`src/rtl/operand_fetch_r_if.sv`:
```
// Purpose : Bundles the instruction-in, writeback and ALU-out handshakes of
//           the operand_fetch_r stage into one interface.
// Ports   :
//   iIR_VALID / oIR_READY / iIR           upstream instruction handshake
//   iWB_EN / iWB_RD / iWB_DATA            register-file write port
//   oEX_VALID / iEX_READY                 downstream ALU handshake
//   oIR, oRS1, oRS2, oRD                  held instruction and its fields
//   oALU_IN1 / oALU_IN2                   held operands
//   oILLEGAL                              dropped non-R-type pulse
// Modports: slave = the fetch stage itself, master = its environment.
interface operand_fetch_r_if #(
    parameter int XLEN = 32
);
    logic            iIR_VALID;
    logic            oIR_READY;
    logic [31:0]     iIR;
    logic            iWB_EN;
    logic [4:0]      iWB_RD;
    logic [XLEN-1:0] iWB_DATA;
    logic            oEX_VALID;
    logic            iEX_READY;
    logic [31:0]     oIR;
    logic [4:0]      oRS1;
    logic [4:0]      oRS2;
    logic [4:0]      oRD;
    logic [XLEN-1:0] oALU_IN1;
    logic [XLEN-1:0] oALU_IN2;
    logic            oILLEGAL;

    modport slave (
        input  iIR_VALID, iIR, iWB_EN, iWB_RD, iWB_DATA, iEX_READY,
        output oIR_READY, oEX_VALID, oIR, oRS1, oRS2, oRD,
               oALU_IN1, oALU_IN2, oILLEGAL
    );

    modport master (
        output iIR_VALID, iIR, iWB_EN, iWB_RD, iWB_DATA, iEX_READY,
        input  oIR_READY, oEX_VALID, oIR, oRS1, oRS2, oRD,
               oALU_IN1, oALU_IN2, oILLEGAL
    );
endinterface

```
`src/rtl/operand_fetch_r.sv`:
```
// Purpose : Decode / operand-fetch stage feeding the R-type ALU. Holds the
//           integer register file, reads rs1/rs2 with same-cycle writeback
//           forwarding and presents a single registered output slot.
// Ports   :
//   iCLK    clock, rising edge
//   iRST_N  asynchronous active-low reset
//   bus     operand_fetch_r_if.slave (instruction in, writeback, ALU out)
module operand_fetch_r #(
    parameter int         XLEN  = 32,
    parameter int         NREG  = 32,
    parameter logic [6:0] OPC_R = 7'b0110011
) (
    input  logic               iCLK,
    input  logic               iRST_N,
    operand_fetch_r_if.slave   bus
);

    // Register file and output slot state
    logic [XLEN-1:0] rf_q [NREG];
    logic [XLEN-1:0] rf_d [NREG];

    logic            ex_valid_q, ex_valid_d;
    logic [31:0]     ir_q, ir_d;
    logic [XLEN-1:0] alu1_q, alu1_d;
    logic [XLEN-1:0] alu2_q, alu2_d;
    logic            illegal_q, illegal_d;

    logic [4:0]      rs1;
    logic [4:0]      rs2;
    logic            ir_ready;
    logic            accept;
    logic            consume;
    logic            is_r;
    logic            wb_hit;
    logic [XLEN-1:0] op1;
    logic [XLEN-1:0] op2;

    // x0 reads as zero; a write landing this edge is forwarded so the
    // captured operand never lags the register file by one cycle.
    function automatic logic [XLEN-1:0] read_op(
        input logic [4:0]      rs,
        input logic            wb_en,
        input logic [4:0]      wb_rd,
        input logic [XLEN-1:0] wb_data,
        input logic [XLEN-1:0] rf_val
    );
        if (rs == 5'd0)
            return '0;
        else if (wb_en && (wb_rd == rs))
            return wb_data;
        else
            return rf_val;
    endfunction

    assign rs1      = bus.iIR[19:15];
    assign rs2      = bus.iIR[24:20];
    assign ir_ready = !ex_valid_q || bus.iEX_READY;
    assign accept   = bus.iIR_VALID && ir_ready;
    assign consume  = ex_valid_q && bus.iEX_READY;
    assign is_r     = (bus.iIR[6:0] == OPC_R);
    assign wb_hit   = bus.iWB_EN && (bus.iWB_RD != 5'd0);

    assign op1 = read_op(rs1, bus.iWB_EN, bus.iWB_RD, bus.iWB_DATA, rf_q[rs1]);
    assign op2 = read_op(rs2, bus.iWB_EN, bus.iWB_RD, bus.iWB_DATA, rf_q[rs2]);

    always_comb begin
        rf_d       = rf_q;
        ex_valid_d = ex_valid_q;
        ir_d       = ir_q;
        alu1_d     = alu1_q;
        alu2_d     = alu2_q;
        illegal_d  = 1'b0;

        if (wb_hit)
            rf_d[bus.iWB_RD] = bus.iWB_DATA;

        if (consume)
            ex_valid_d = 1'b0;

        if (accept) begin
            if (is_r) begin
                ex_valid_d = 1'b1;
                ir_d       = bus.iIR;
                alu1_d     = op1;
                alu2_d     = op2;
            end else begin
                illegal_d  = 1'b1;
            end
        end else if (ex_valid_q && !bus.iEX_READY) begin
            // Stalled slot: keep held operands coherent with writeback so
            // the ALU sees the newest value when it finally consumes.
            if (wb_hit && (bus.iWB_RD == ir_q[19:15]))
                alu1_d = bus.iWB_DATA;
            if (wb_hit && (bus.iWB_RD == ir_q[24:20]))
                alu2_d = bus.iWB_DATA;
        end
    end

    always_ff @(posedge iCLK or negedge iRST_N) begin
        if (!iRST_N) begin
            for (int i = 0; i < NREG; i++)
                rf_q[i] <= '0;
            ex_valid_q <= 1'b0;
            ir_q       <= '0;
            alu1_q     <= '0;
            alu2_q     <= '0;
            illegal_q  <= 1'b0;
        end else begin
            rf_q       <= rf_d;
            ex_valid_q <= ex_valid_d;
            ir_q       <= ir_d;
            alu1_q     <= alu1_d;
            alu2_q     <= alu2_d;
            illegal_q  <= illegal_d;
        end
    end

    assign bus.oIR_READY = ir_ready;
    assign bus.oEX_VALID = ex_valid_q;
    assign bus.oIR       = ir_q;
    assign bus.oRS1      = ir_q[19:15];
    assign bus.oRS2      = ir_q[24:20];
    assign bus.oRD       = ir_q[11:7];
    assign bus.oALU_IN1  = alu1_q;
    assign bus.oALU_IN2  = alu2_q;
    assign bus.oILLEGAL  = illegal_q;

endmodule

```
`src/flat_wrapper.sv`:
```
// flat-port wrapper written by rule: the top's interface ports become plain ports
module operand_fetch_r_flat 
#(
    parameter int         XLEN  = 32,
    parameter int         NREG  = 32,
    parameter logic [6:0] OPC_R = 7'b0110011
)
  (iCLK, iRST_N, bus_iIR_VALID, bus_iIR, bus_iWB_EN, bus_iWB_RD, bus_iWB_DATA, bus_iEX_READY, bus_oIR_READY, bus_oEX_VALID, bus_oIR, bus_oRS1, bus_oRS2, bus_oRD, bus_oALU_IN1, bus_oALU_IN2, bus_oILLEGAL);
  operand_fetch_r_if #(.XLEN(XLEN)) bus_i ();
  input  logic iCLK;
  input  logic iRST_N;
  input wire logic [$bits(bus_i.iIR_VALID)-1:0] bus_iIR_VALID;
  input wire logic [$bits(bus_i.iIR)-1:0] bus_iIR;
  input wire logic [$bits(bus_i.iWB_EN)-1:0] bus_iWB_EN;
  input wire logic [$bits(bus_i.iWB_RD)-1:0] bus_iWB_RD;
  input wire logic [$bits(bus_i.iWB_DATA)-1:0] bus_iWB_DATA;
  input wire logic [$bits(bus_i.iEX_READY)-1:0] bus_iEX_READY;
  output wire logic [$bits(bus_i.oIR_READY)-1:0] bus_oIR_READY;
  output wire logic [$bits(bus_i.oEX_VALID)-1:0] bus_oEX_VALID;
  output wire logic [$bits(bus_i.oIR)-1:0] bus_oIR;
  output wire logic [$bits(bus_i.oRS1)-1:0] bus_oRS1;
  output wire logic [$bits(bus_i.oRS2)-1:0] bus_oRS2;
  output wire logic [$bits(bus_i.oRD)-1:0] bus_oRD;
  output wire logic [$bits(bus_i.oALU_IN1)-1:0] bus_oALU_IN1;
  output wire logic [$bits(bus_i.oALU_IN2)-1:0] bus_oALU_IN2;
  output wire logic [$bits(bus_i.oILLEGAL)-1:0] bus_oILLEGAL;
  assign bus_i.iIR_VALID = bus_iIR_VALID;
  assign bus_i.iIR = bus_iIR;
  assign bus_i.iWB_EN = bus_iWB_EN;
  assign bus_i.iWB_RD = bus_iWB_RD;
  assign bus_i.iWB_DATA = bus_iWB_DATA;
  assign bus_i.iEX_READY = bus_iEX_READY;
  assign bus_oIR_READY = bus_i.oIR_READY;
  assign bus_oEX_VALID = bus_i.oEX_VALID;
  assign bus_oIR = bus_i.oIR;
  assign bus_oRS1 = bus_i.oRS1;
  assign bus_oRS2 = bus_i.oRS2;
  assign bus_oRD = bus_i.oRD;
  assign bus_oALU_IN1 = bus_i.oALU_IN1;
  assign bus_oALU_IN2 = bus_i.oALU_IN2;
  assign bus_oILLEGAL = bus_i.oILLEGAL;
  operand_fetch_r #(.XLEN(XLEN), .NREG(NREG), .OPC_R(OPC_R)) u_core (.iCLK(iCLK), .iRST_N(iRST_N), .bus(bus_i));
endmodule
```
`config.mk`:
```
export PLATFORM = ihp-sg13g2
export DESIGN_NAME = operand_fetch_r_flat
export DESIGN_NICKNAME = d
export VERILOG_FILES = /design/src/rtl/operand_fetch_r_if.sv /design/src/rtl/operand_fetch_r.sv /design/src/flat_wrapper.sv
export SDC_FILE = /design/constraint.sdc
export NUM_CORES = 2
export LEC_CHECK = 0
export ABC_CLOCK_PERIOD_IN_PS = 1900
export BUFFER_PORTS_ARGS = -buffer_cell sg13g2_buf_2
export CAP_MARGIN = 10
export CORE_AREA = 18 18 436 439
export CTS_CLUSTER_DIAMETER = 60
export DETAILED_ROUTE_END_ITERATION = 8
export DIE_AREA = 0 0 454 457
export PLACE_DENSITY_LB_ADDON = 0.08
export SKIP_CTS_REPAIR_TIMING = 1
export SYNTH_ARGS = -nofsm -noshare
export SYNTH_HDL_FRONTEND = slang
export SYNTH_SLANG_ARGS = --single-unit
```
`constraint.sdc`:
```
create_clock -name iCLK -period 1.9 [get_ports iCLK]
set_input_delay 0.38 -clock iCLK [delete_from_list [all_inputs] [get_ports iCLK]]
set_output_delay 0.38 -clock iCLK [all_outputs]
set_load 0.01 [all_outputs]
```
==> Flow_metrics.wiki <==
{| class="wikitable"
! Metric !! Value
|-
| Buffers added on ports || 187
|-
| Hold/Removal Path Class || in2reg
|-
| Tightest Pin Transition || about 460 ps
|-
| Count of cells along the worst register-to-register path || 7
|-
| Post-synth net total || 4439
|-
| Final critical-path share of the clock period || 94.6%
|-
| Worst-skew pair later-pin latency || 420 ps
|-
| Starting Density || roughly 60%
|-
| Detailed-route wire length || 281000 um
|-
| CP startpoint || u_core.bus.oEX_VALID
|-
| TritonCTS Buffers || ~200
|-
| Floorplan die height || around 460 um
|-
| Aggregate global routing overflow || 0
|-
| Aggregate global-route resource usage || 17.1%
|-
| Placed wire-length estimate || approximately 210000 um
|-
| Total vias in the final route || approximately 43000
|-
| Number of antenna violations at the first check in global routing || 0
|-
| Number of distinct standard cells referenced by the synthesized netlist || 38
|-
| Fill cell count || 7009
|-
| Layout area overhead || 16.6%
|-
| Setup Skew || 9.29 ps
|-
| Library cell used as clock root buffer || buf_16
|-
| Post-layout instance count excluding filler cells || 5374
|-
| Crit path capture type || flop
|-
| Number of standard cells after synthesis || approximately 4400
|-
| Arrival @ worst endpoint || 2080 ps
|-
| Placer's final routability congestion estimate || 0.536
|-
| Critical hold path startpoint || bus_iIR[13]
|-
| Fmax achieved || 0.556 GHz
|-
| Critical register-to-register path startpoint || u_core.bus.oEX_VALID
|-
| Remaining max-slew budget at the tightest pin || 81.6%
|-
| Worst supply voltage drop on vdd || 0.00761 V
|-
| Ratio of total power to cell area || 572 nW/um2
|-
| Post-synth design cell area || 108000 um2
|-
| Final hold violation count || 0
|-
| Well-Tap Cells || 0
|-
| Leakage power figure || 4220 nW
|-
| CTS H-tree depth || 5
|-
| FF-to-FF setup slack || 100 ps
|-
| Clock transition at path regs || around 20 ps
|-
| Area of the die || 207000 um2
|-
| Synthesis warning total || 1
|-
| Crit path time final || 1800 ps
|-
| Count of final setup violators || 0
|-
| Average via count per standard cell || 8.01
|-
| Power consumption || 0.0718 W
|-
| Worst setup SP type || flop
|-
| Status || complete, but fails checks
|-
| Clock Sink Count || about 1100
|-
| Number of placed cells counting well taps || between 5000 and 6000
|-
| Number of core rows || 111
|-
| Per-instance average area after synthesis || 24.7 um2
|-
| NumNets Final || about 5400
|-
| Flip-flop and latch count after synthesis || 1090
|-
| TritonCTS clock tree || done
|-
| Final Slew Violations || 0
|-
| 1st-pass router iterations || 5
|-
| Violated checks || fanout limit
|-
| Fraction of layout cells with a size suffix above 1 || 17.9%
|-
| Worst r2r dst || u_core.bus.oALU_IN1[9]
|-
| Min-Delay Path Depth || 2
|-
| Core area || between 150000 and 200000 um2
|-
| Reported max-cap violation count || 0
|-
| Average routed wire per standard cell || 52.3 um
|-
| # DRC || 0
|-
| DRT iter0 DRCs || 3148
|-
| Data required time of the critical path || 2190 ps
|-
| End point of the most critical hold path || u_core.bus.oIR[13]
|-
| Ports placed on the boundary || 188
|-
| Clock Path Buffers || 4
|-
| Maximum net fanout on the critical path || 5
|-
| Via count of the first global-routing pass || around 43000
|-
| Final total negative setup slack || 0 ps
|-
| Critical Setup Path Class || reg2reg
|-
| Maximum number of pins on one net before global-route repair || 17
|-
| First-pass GRT wire length || 396000 um
|-
| Proportion of synthesized chip area in sequential cells || 49.6%
|-
| Number of antenna-violating nets in the routed design || 0
|-
| Number of max-fanout violations in the final report || 2
|-
| Horizontal die dimension || around 450 um
|-
| Unrepaired setup endpoints after global routing || no
|}
## worst max-delay path, stage by stage (launching register included)
cell and delay [ps]:
dfrbpq_1 230, nand3b_1 210, nor4_2 200, a22oi_1 250, nor2b_2 240, nand2_1 210, buf_2 200, o21ai_1 120
## cells by family (layout without fill, tap and decap cells)
kind of cell              Yosys count  count (layout)  synth area share (%)
xor gates and xnor gates           18              18                 0.243
AOI/OAI and AO/OA                 505             505                  4.82
buffers and inverters             585            1590                  5.95
DFF                              1090            1090                  49.6
other                               0               4                     0
muxes                            1507            1507                  34.0
and+or+nand+nor                   660             660                  5.39
## sequential cells by signal (all words and copies together), names as in the netlist
register              flops
u_core.bus.oALU_IN2      32
u_core.bus.oIR           32
u_core.bus.oEX_VALID      1
u_core.bus.oALU_IN1      32
u_core.bus.oILLEGAL       1
u_core.rf_q             992
## cells in the mapped netlist, drive strengths merged
cell	number	area, um2
dfrbpq	1090	53400
mux2	1041	18900
buf	557	6250
mux4	466	17800
nand2	230	1700
o21ai	229	2080
a22oi	113	1230
nor2	95	689
a21oi	90	838
nor2b	74	679
a221oi	68	987
nand2b	61	553
nor3	53	481
and2	49	445
nor4	31	512
inv	28	163
nand3	20	181
nand4	13	142
xor2	13	189
or4	11	160
or3	10	127
or2	8	72.6
a21o	5	65.3
xnor2	5	72.6
and4	2	29.0
nand3b	2	25.4
and3	1	12.7
## per-stage QoR
| stage | utilization (%) | setup slack (ps) | cell area [um2] | hold slack (ps) |
|---|---|---|---|---|
| after CTS | 71.7 | 148 | 126000 | 42.0 |
| after global routing | 71.7 | 8.21 | 126000 | 38.5 |
| after detailed placement | 66.0 | -115 | 116000 | 269 |
| after floorplan | - | 354 | 108000 | 271 |
| final | 71.7 | 102 | 126000 | 153 |
| after global placement | 66.0 | -87.5 | 116000 | 263 |
## how the worst max path moves through the flow
| stage | to | slack (ps) | cells after the start |
|---|---|---|---|
| 3_5_place_dp | u_core.bus.oALU_IN1[9] | -110 | 8 |
| 6_report | u_core.bus.oALU_IN1[9] | 100 | 7 |
| 2_1_floorplan | u_core.bus.oALU_IN1[29] | 350 | 8 |
| 4_1_cts | u_core.bus.oALU_IN1[3] | 150 | 7 |
| 5_1_grt | u_core.bus.oALU_IN1[3] | 8 | 7 |
| 3_3_place_gp | u_core.bus.oALU_IN1[7] | -90 | 9 |
## routing by layer
layer | vias to the layer above | GRT usage (%) | routed length [um]
Metal1 | 19700 | - | -
Metal2 | 21500 | 38.9 | 130000
Metal3 | 1758 | 29.2 | 134000
Metal4 | 65 | 0.940 | 15600
Metal5 | - | 0.191 | 1280
## area by class of cell
cell class / count / area (um2) / share of cell area (%)
Clock inverter: 34 / 243 / 0.194
Multi-Input combinational cell: 2690 / 47900 / 38.2
Inverter: 28 / 163 / 0.130
Antenna cell: 4 / 21.8 / 0.0173
Sequential cell: 1090 / 53400 / 42.5
Timing Repair Buffer: 1312 / 14100 / 11.3
Clock buffer: 216 / 9710 / 7.73
## placed cells by master (no fill, tap or decap), types with 13 or more instances in the layout
master	count
xor2_1	13
mux2_1	1041
o21ai_1	229
nor2_1	95
mux4_1	466
nand2_1	221
inv_2	20
nor2b_1	72
buf_2	388
a22oi_1	113
nor4_2	16
and2_1	49
nand4_1	13
dfrbpq_1	1090
nor3_1	53
inv_1	36
nor4_1	15
a21oi_1	86
buf_1	626
buf_4	125
a221oi_1	68
nand3_1	20
nand2b_1	61
buf_8	169
buf_16	220
## where the power goes
group / switching (W) / internal, W / total [W]
Combinational: 0.00343 / 0.00524 / 0.00867
Sequential: 0.00228 / 0.0366 / 0.0388
Clock: 0.00782 / 0.0165 / 0.0243
Total: 0.0135 / 0.0583 / 0.0718
(Power assumes the default switching activity.)
